$ cat src/rtl/mmio_timer.sv
// Bus-mapped 32-bit timer: CTRL/COUNT/COMPARE/STATUS, sticky MATCH, level irq.
// Optional prescaler (CTRL[31:16]) is built only when MMIO_TIMER_PRESCALE_EN is defined.
module mmio_timer #(
  parameter int unsigned PRESCALE_W  = 16,
  parameter logic [31:0] COMPARE_RST = 32'hFFFF_FFFF
) (
  input  logic        clk,
  input  logic        reset_n,
  input  logic        ce,
  input  logic        we,
  input  logic [3:0]  sel,
  input  logic [31:0] addr,
  input  logic [31:0] data_i,
  output logic [31:0] data_o,
  output logic        irq
);

  localparam logic [1:0] A_CTRL   = 2'd0;
  localparam logic [1:0] A_COUNT  = 2'd1;
  localparam logic [1:0] A_CMP    = 2'd2;
  localparam logic [1:0] A_STATUS = 2'd3;

  logic        en_q, en_d, auto_q, auto_d, ie_q, ie_d;
  logic        match_q, match_d, irq_q;
  logic [31:0] count_q, count_d, compare_q, compare_d;
  logic [31:0] ctrl_rd, ctrl_wv, count_tick;
  logic        wr, wr_ctrl, wr_count, wr_cmp, wr_status;
  logic        tick, hit, clr_match;
  logic        unused_bits;

`ifdef MMIO_TIMER_PRESCALE_EN
  logic [PRESCALE_W-1:0] presc_q, presc_d, pcnt_q, pcnt_d;
`endif

  function automatic logic [31:0] lane_merge(input logic [31:0] old_v,
                                             input logic [31:0] new_v,
                                             input logic [3:0]  be);
    logic [31:0] r;
    r = old_v;
    for (int i = 0; i < 4; i++) begin
      if (be[i]) r[8*i +: 8] = new_v[8*i +: 8];
    end
    return r;
  endfunction

  assign wr        = ce & we;
  assign wr_ctrl   = wr & (addr[3:2] == A_CTRL);
  assign wr_count  = wr & (addr[3:2] == A_COUNT);
  assign wr_cmp    = wr & (addr[3:2] == A_CMP);
  assign wr_status = wr & (addr[3:2] == A_STATUS);

  always_comb begin
    ctrl_rd    = '0;
    ctrl_rd[0] = en_q;
    ctrl_rd[1] = auto_q;
    ctrl_rd[2] = ie_q;
`ifdef MMIO_TIMER_PRESCALE_EN
    ctrl_rd[16 +: PRESCALE_W] = presc_q;
`endif
  end

  assign ctrl_wv = lane_merge(ctrl_rd, data_i, sel);
  assign en_d    = wr_ctrl ? ctrl_wv[0] : en_q;
  assign auto_d  = wr_ctrl ? ctrl_wv[1] : auto_q;
  assign ie_d    = wr_ctrl ? ctrl_wv[2] : ie_q;

  // A CTRL write that drops EN suppresses the tick on that same edge.
`ifdef MMIO_TIMER_PRESCALE_EN
  assign presc_d = wr_ctrl ? ctrl_wv[16 +: PRESCALE_W] : presc_q;
  assign tick    = en_q & en_d & (pcnt_q == presc_q);
  assign pcnt_d  = (en_q & en_d & ~tick) ? pcnt_q + PRESCALE_W'(1) : '0;

  always_ff @(posedge clk) begin
    if (!reset_n) begin
      presc_q <= '0;
      pcnt_q  <= '0;
    end else begin
      presc_q <= presc_d;
      pcnt_q  <= pcnt_d;
    end
  end
`else
  assign tick = en_q & en_d;
`endif

  assign hit        = tick & (count_q == compare_q);
  assign count_tick = !tick ? count_q : ((hit & auto_q) ? 32'd0 : count_q + 32'd1);
  assign count_d    = wr_count ? lane_merge(count_tick, data_i, sel) : count_tick;
  assign compare_d  = wr_cmp ? lane_merge(compare_q, data_i, sel) : compare_q;
  assign clr_match  = wr_status & sel[0] & data_i[0];
  assign match_d    = hit | (match_q & ~clr_match);

  always_ff @(posedge clk) begin
    if (!reset_n) begin
      en_q      <= 1'b0;
      auto_q    <= 1'b0;
      ie_q      <= 1'b0;
      count_q   <= '0;
      compare_q <= COMPARE_RST;
      match_q   <= 1'b0;
      irq_q     <= 1'b0;
    end else begin
      en_q      <= en_d;
      auto_q    <= auto_d;
      ie_q      <= ie_d;
      count_q   <= count_d;
      compare_q <= compare_d;
      match_q   <= match_d;
      irq_q     <= match_d & ie_d;
    end
  end

  assign irq = irq_q;

  always_comb begin
    data_o = '0;
    if (ce && !we) begin
      case (addr[3:2])
        A_CTRL:   data_o = ctrl_rd;
        A_COUNT:  data_o = count_q;
        A_CMP:    data_o = compare_q;
        default:  data_o = {31'd0, match_q};
      endcase
    end
  end

  assign unused_bits = ^{addr, ctrl_wv};

endmodule

$ cat config.mk
export PLATFORM = asap7
export DESIGN_NAME = mmio_timer
export DESIGN_NICKNAME = d
export VERILOG_FILES = /design/src/rtl/mmio_timer.sv
export SDC_FILE = /design/constraint.sdc
export NUM_CORES = 1
export LEC_CHECK = 0
export ABC_AREA = 1
export BUFFER_PORTS_ARGS = -buffer_cell BUFx2_ASAP7_75t_R
export CORE_MARGIN = 1
export CORE_UTILIZATION = 57
export CORNER = BC
export CTS_CLUSTER_SIZE = 24
export DETAILED_ROUTE_END_ITERATION = 12
export PLACE_DENSITY = 0.83
export SKIP_LAST_GASP = 1
export SYNTH_ARGS = -nofsm -noshare
export SYNTH_HDL_FRONTEND = slang
export SYNTH_SLANG_ARGS = --single-unit
$ cat constraint.sdc
# times in ps, capacitances in fF
create_clock -name clk -period 290 [get_ports clk]
set_clock_uncertainty 10 [all_clocks]
set_input_delay 0 -clock clk [delete_from_list [all_inputs] [get_ports clk]]
set_output_delay 0 -clock clk [all_outputs]
set_load 1 [all_outputs]
# [Word level (Yosys, flattened, before mapping)]
# Index checks and enable logic that the tools add are counted.
[totals] reg_bits=69 inputBits=72 output_inout_bits=33 word_cells=49
[classes] eq_ne=4 bitwise_logic=14 n_addsub=1 reduce_logical=8 muxes=12
[ops] operator="32-bit two-way mux" n=4
[ops] operator="32-bit one-hot mux with 3 select lines" n=1
[ops] operator="32-bit by 1-bit adder with 32-bit output (second input constant)" n=1
[ops] operator="32-bit == test" n=1
[ops] operator="8-bit two-way mux" n=4
[ops] operator="1-bit bitwise AND" n=12
[ops] operator="2-bit AND reduction" n=5
[ops] operator="2-bit == test (second input constant)" n=2
[ops] operator="3-bit two-way mux" n=1
[ops] operator="2-bit by 1-bit == test with 1-bit output (second input constant)" n=1
[ops] operator="2-bit zero test" n=1
[ops] operator="1-bit two-way mux" n=2
[ops] operator="1-bit logical AND" n=1
[ops] operator="1-bit zero test" n=1
[ops] operator="1-bit NOT" n=1
[ops] operator="1-bit bitwise OR" n=1

# [Logic depth before layout (Yosys ltp)]
# Gate-level depths: netlist of run 1.
[depth] depth_word=10 mapped_depth=11 ltp_nobuf=11

# [Worst setup path before layout of run 1]
# OpenSTA, ideal clock, no wires.
[synth_timing] path_type="register to register" from="register count_q[1]" to="register count_q[31]" stages_incl_launch_ff=12 setup_time_ps=14.5 setup_slack_ps=49.0 t_arrival_ps=216.5 t_required_ps=265.5 period_less_slack_ps=241.0 path_cell_list="DFFHQNx1 > INVx1 > NAND2x2 > NOR2x2 > NAND2x1 > NOR2x1 > NAND2x2 > NOR2x2 > AND2x4 > XOR2x2 > NAND2x1 > AOI21x1"
[synth_between] elab_chain_cells=7 elab_cells_between_ends=8
[synth_lines] element="start, declared" line_no="25" text="logic [31:0] count_q, count_d, compare_q, compare_d;"
[synth_lines] element="start signal, assigned" line_no="106" text="count_q <= count_d;"
[synth_lines] element="branches (longest 3 deep; another with 32-bit by 1-bit adder with 32-bit output)"
[synth_lines] element="32-bit two-way mux * (2 in a row)" line_no="87" text="assign count_tick = !tick ? count_q : ((hit & auto_q) ? 32'd0 : count_q + 32'd1);"
[synth_lines] element="8-bit two-way mux" line_no="41" text="if (be[i]) r[8*i +: 8] = new_v[8*i +: 8];"
[synth_lines] element="32-bit two-way mux *" line_no="88" text="assign count_d = wr_count ? lane_merge(count_tick, data_i, sel) : count_tick;"
# Mark *: on every way between the ends.
# A chain may end at the register's enable or synchronous reset.

# [Final worst setup path of run 1]
[layout_timing] from="register count_q[1]" to="register count_q[23]"
# Same word-level chain as after synthesis.

==> flow_summary.toml, run 1 <==
[floorplanning]
dieHeight_um = 13.1
die_w_um = 13.1
num_io_pins = 105
row_count = 40
dieArea_um2 = 173
initial_core_util = 0.592
core_um2 = 120

[drt]
via_per_inst = 6.43
antenna_left = 0
vias = 5964
firstDrtPassIters = 3
wire_per_inst_um = 1.71
drt_iter0_markers = 52
routed_wl_um = 1580
drc = 0

[sta]
rsz0062_at_grt = "no"
drv_slew = 0
hold_violations = 0
slew_headroom = 0.489
clock.fmax_ghz = 3.68
setup_violations = 0
worst_pin_slew_ps = 164
setup_tns_ps = 0
post-route-period-util = 0.936
hold-worst-slack_ps = 2.17
min_period_ps = 271

[setup_path]
slowest_delay_ps = 46
critPathRequiredTime_ps = 320
crit_path_start_kind = "flip-flop"
crit_chain = "INVx1, NAND2x2, NOR2x2, NAND2x1, NOR2x1, NAND2x2, NOR2x2, AND2x4, XOR2x2, NAND2x1, AOI21x1, BUFx2"
critPathCapture = "count_q[23]"
reg2regPathDepth = 12
rr_endpoint = "count_q[23]"
crit_start = "count_q[1]"
critPathSlowestCell = "DFFHQNx1"
path_class = "flip-flop to flip-flop"
critPathMaxFanout = 7
cp-end-kind = "flip-flop"
regToRegSetupSlack_ps = 19
cp.arrival_ps = 301
r2r-start = "count_q[1]"

[power_and_ir_drop]
p_per_area_nw_per_um2 = 8850
leakage_nw = 60.9
peakVddDrop_mv = 5.12

[global_routing]
grt_pass1_wl_um = 2570
grt_overflow = 0
grt_pass1_vias = 5865
track_usage = 0.111
grt_max_degree = 33

[synthesis]
synth-seq-cells = 69
synth_cells = 597
synth-seq-area-share = 0.284
synthesis.nets = 669
synth_cell_types = 29
synth.cell_area_um2 = 70.8
postSynthAreaPerCell_um2 = 0.119
synth_warnings = 1

[clock_tree]
clockBufferDepth = 2
cts_sinks = 69
post_cts.repair.setup_buffers = 0
cts_made_buffers = 9
cts_resized = 0
clk_latency_ps = 48
ctsHoldBuffers = 152
cts_root_buf = "BUFx4"
cts_tree = "done"
clk_pin_slew_ps = 17
htree_levels = 3

[job]
max_cap_violations = 0

[place]
hpwl_um = 1060
port_buffers = 74
finalWeightedCongestion = 0.548

[worst_hold_path]
hp-class = "primary input to flip-flop"

[cells_and_area]
n_antenna_cell = 0
layout-drive-gt1-share = 0.450
area_growth_syn_to_layout_pct = 30.6
nets = 915

[status]
status = "finished clean"
final cells by class:
type	instances	area, um^2
clock buffers	15	1.97
clock inverters	1	0.0729
fillers	543	27.2
inverters	87	4.02
multi-input cells	421	45.1
flip-flops and latches	69	20.1
well taps	80	2.33
repair buffers	255	18.7
per-layer routing:
layer  routed length [um]  vias to the layer above  GRT usage  share of wire
M5                     59                        0     0.0408          0.037
M4                    139                       62     0.0221          0.088
M3                    823                      347      0.245           0.52
M1                      -                     2424          -              -
M6                      0                        0          0              0
M2                    561                     3131      0.228           0.35
M7                      0                        -          0              0
how the worst min path moves through the flow:
stage,start,endpoint,cells past startpoint
after floorplan,reset_n,en_q,1
after global routing,sel[3],compare_q[31],4
after global placement,data_i[28],count_q[28],3
after CTS,addr[3],count_q[0],3
final,sel[3],compare_q[31],4
after detailed placement,data_i[3],count_q[3],3
cell usage in the layout, fill, tap and decap left out, types with 31 or more instances in the layout:
cell      synthesis  final
BUFx2            18    248
INVx1            83     82
NAND2x1          74     74
AO21x1           70     70
DFFHQNx1         69     69
XOR2x2           47     47
AOI21x1          47     47
NOR2x1           45     45
AND2x2           41     41
AO22x1           31     31
cells in the mapped netlist:
cell | count | area (um^2)
NOR2x2 | 2 | 0.292
AND3x2 | 1 | 0.102
INVx1 | 83 | 3.63
OR4x1 | 3 | 0.306
OR3x1 | 1 | 0.0875
NOR3x1 | 3 | 0.481
AO221x1 | 2 | 0.292
BUFx4f | 1 | 0.117
NAND2x1 | 74 | 6.47
AND5x1 | 1 | 0.117
BUFx2 | 18 | 1.31
AOI21x1 | 47 | 5.48
NOR3x2 | 2 | 0.583
INVx2 | 1 | 0.0583
OA21x2 | 8 | 0.816
AO22x1 | 31 | 4.07
DFFHQNx1 | 69 | 20.1
OAI21x1 | 4 | 0.467
BUFx3 | 1 | 0.0875
INVx8 | 1 | 0.146
AO21x1 | 70 | 6.12
NOR2x1 | 45 | 3.94
AND2x2 | 41 | 3.59
XOR2x2 | 47 | 7.54
AND3x1 | 25 | 2.19
NAND2x2 | 2 | 0.292
INVx4 | 2 | 0.175
AND2x4 | 3 | 0.437
NAND3x1 | 9 | 1.44
registers in the layout, indices dropped and copies added, names as in the netlist:
| register | flops |
|---|---|
| auto_q | 1 |
| compare_q | 32 |
| count_q | 32 |
| en_q | 1 |
| ie_q | 1 |
| irq | 1 |
| match_q | 1 |
stage by stage:
stage | worst slack, ps | cell area (um^2) | utilization | cells | power, mW
after floorplan | 49.0 | 70.8 | - | 597 | 0.459
after global placement | 38.8 | 77.7 | 0.650 | 738 | 0.490
after detailed placement | 35.5 | 77.7 | 0.650 | 738 | 0.491
after CTS | 21.7 | 90.8 | 0.759 | 906 | 0.812
after global routing | 9.43 | 92.4 | 0.773 | 928 | 0.837
final | 18.5 | 92.4 | 0.773 | 928 | 0.818
power breakdown:
part	internal (mW)	switching, mW
logic	0.0788	0.0643
registers	0.366	0.00544
clock network	0.170	0.134
worst max-delay path: cells and delay by family (launching register included):
kind	cells	cell delay, ps
XOR/XNOR	1	24
AO/OA/AOI/OAI	1	10
AND/OR/NAND/NOR	8	138
buffers and inverters	2	31
flip-flops	1	46
kinds of logic after synthesis:
kind of cell | synth area share
DFF | 0.284
AOI/OAI and AO/OA | 0.244
and+or+nand+nor | 0.287
xor gates and xnor gates | 0.107
buffers and inverters | 0.0781
No activity file was read; power rests on OpenSTA's default activity.
==> inputs of run 2 (changes only) <==
==> constraint.sdc (replaced) <==
# times in ps, capacitances in fF
create_clock -name clk -period 290 [get_ports clk]
set_clock_uncertainty 10 [all_clocks]
set_input_delay 29 -clock clk [delete_from_list [all_inputs] [get_ports clk]]
set_output_delay 29 -clock clk [all_outputs]
set_load 1 [all_outputs]
==> run 2 against run 1 <==
First-iteration DRC count is 83% higher; flip-flop and latch count did not move; sequential share of layout area up 2.1 points; sequential power about the same; die area unchanged; cell count is 12% lower; critical path type unchanged; largest cell class unchanged.
==> flow_summary.toml, run 2 (same netlist as run 1, synthesis figures left out) <==
[clock_tree]
cts_root_buf = "BUFx4"
cts_made_buffers = 9
cts_sinks = 69
clk_latency_ps = 47
cts_resized = 0
cts_tree = "done"
clockBufferDepth = 2
clk_pin_slew_ps = 16
htree_levels = 3
post_cts.repair.setup_buffers = 0

[setup_path]
regToRegSetupSlack_ps = 31
r2r-start = "count_q[1]"
critPathMaxFanout = 7
crit_path_start_kind = "flip-flop"
path_class = "flip-flop to flip-flop"
cp-end-kind = "flip-flop"
crit_start = "count_q[1]"
critPathCapture = "count_q[31]"
cp.arrival_ps = 285
reg2regPathDepth = 11
rr_endpoint = "count_q[31]"
critPathRequiredTime_ps = 316

[worst_hold_path]
hold_start = "data_i[14]"
hp-class = "primary input to flip-flop"

[drt]
drt_iter0_markers = 95
antenna_left = 0
wl_m3_um = 764
wl_m4_um = 124
routed_wl_um = 1470
via_per_inst = 6.70
firstDrtPassIters = 4
vias = 5472
wire_per_inst_um = 1.80
wl_m2_um = 525
drc = 0

[sta]
min_period_ps = 259
worst_slack_ps = 30.5
setup_tns_ps = 0
worst_pin_slew_ps = 109
hold-worst-slack_ps = 1.71
post-route-period-util = 0.895
slew_headroom = 0.659
clock.fmax_ghz = 3.85
rsz0062_at_grt = "no"
setup_violations = 0
hold_violations = 0
drv_slew = 0

[cells_and_area]
final_cells = 817
final_common_cell = "BUFx2"
multi_input_area_um2 = 45.1
ff_latch_area_um2 = 20.1
area_growth_syn_to_layout_pct = 18.9
top_regs = "compare_q (32), count_q (32)"
final_cell_mix = "137 x BUFx2, 82 x INVx1, 74 x NAND2x1, 70 x AO21x1, 69 x DFFHQNx1"
n_antenna_cell = 0
n_fill_cell = 605
fin_area_um2 = 84.1
nets = 805
layout-drive-gt1-share = 0.368

[power_and_ir_drop]
leakage_nw = 53.3
p_per_area_nw_per_um2 = 9070
peakVddDrop_mv = 4.92

[floorplanning]
die_w_um = 13.1
initial_core_util = 0.592
core_um2 = 120
dieArea_um2 = 173
dieHeight_um = 13.1
row_count = 40
num_io_pins = 105

[global_routing]
grt_pass1_vias = 5176
grt_pass1_wl_um = 2370
grt_max_degree = 30
track_usage = 0.104
grt_overflow = 0

[place]
post-place-ws_ps = 33.8
port_buffers = 74
post_dp_cell_area_um2 = 78.0
finalWeightedCongestion = 0.562
placed_cells = 742
hpwl_um = 1070

[job]
max_cap_violations = 0

[status]
status = "finished clean"
[run 2: cell types whose count changed in the layout (fill, tap and decap cells not counted)]
cell / delta
INVx3: -1
BUFx12: -1
BUFx2: -111
BUFx3: +4
BUFx4f: -2
[run 2: per-layer routing]
layer | global-route usage | part of all wire | vias to the layer above
M5 | 0.0387 | 0.040 | 0
M2 | 0.217 | 0.36 | 2908
M3 | 0.222 | 0.52 | 302
M1 | - | - | 2204
M4 | 0.0251 | 0.084 | 58
M7 | 0 | 0 | -
M6 | 0 | 0 | 0
[run 2: critical path, stage by stage, from the launching register on]
cell	delay (ps)
DFFHQNx1	46
INVx1	16
NAND2x2	13
NOR2x2	13
NAND2x1	16
NOR2x1	19
NAND2x2	29
NOR2x2	22
AND2x4	21
XOR2x2	24
NAND2x1	7
AOI21x1	10
[run 2: layout make-up]
cell class,count,area share
clock buffers,15,0.0205
flip-flops and latches,69,0.239
well taps,80,0.0277
repair buffers,145,0.128
inverters,87,0.0479
multi-input cells,421,0.536
[run 2: stage by stage]
stage / power [mW] / util
floorplan: 0.459 / -
global placement: 0.491 / 0.652
detailed placement: 0.492 / 0.652
CTS: 0.761 / 0.697
global route: 0.781 / 0.703
finish: 0.763 / 0.703
[run 2: report_power, final]
part,leakage (nW),internal (mW),switching [mW]
Combinational,41.8,0.0656,0.0596
Sequential,10.1,0.366,0.00537
Clock,1.36,0.141,0.124
Total,53.3,0.574,0.189
[run 2: how the worst min path moves through the flow]
| stage | end | slack [ps] | cells past startpoint |
|---|---|---|---|
| after global routing | count_q[31] | 0.07 | 4 |
| after global placement | count_q[4] | 38 | 3 |
| after CTS | count_q[29] | 0.03 | 4 |
| after detailed placement | count_q[3] | 38 | 3 |
| final | count_q[14] | 2 | 4 |
| after floorplan | en_q | 21 | 1 |
[run 2: what timing repair did]
item                                    in CTS  in global routing
endpoints found under the setup margin       0                  0
hold endpoints to repair                    67                 10
hold buffers                                50                 10
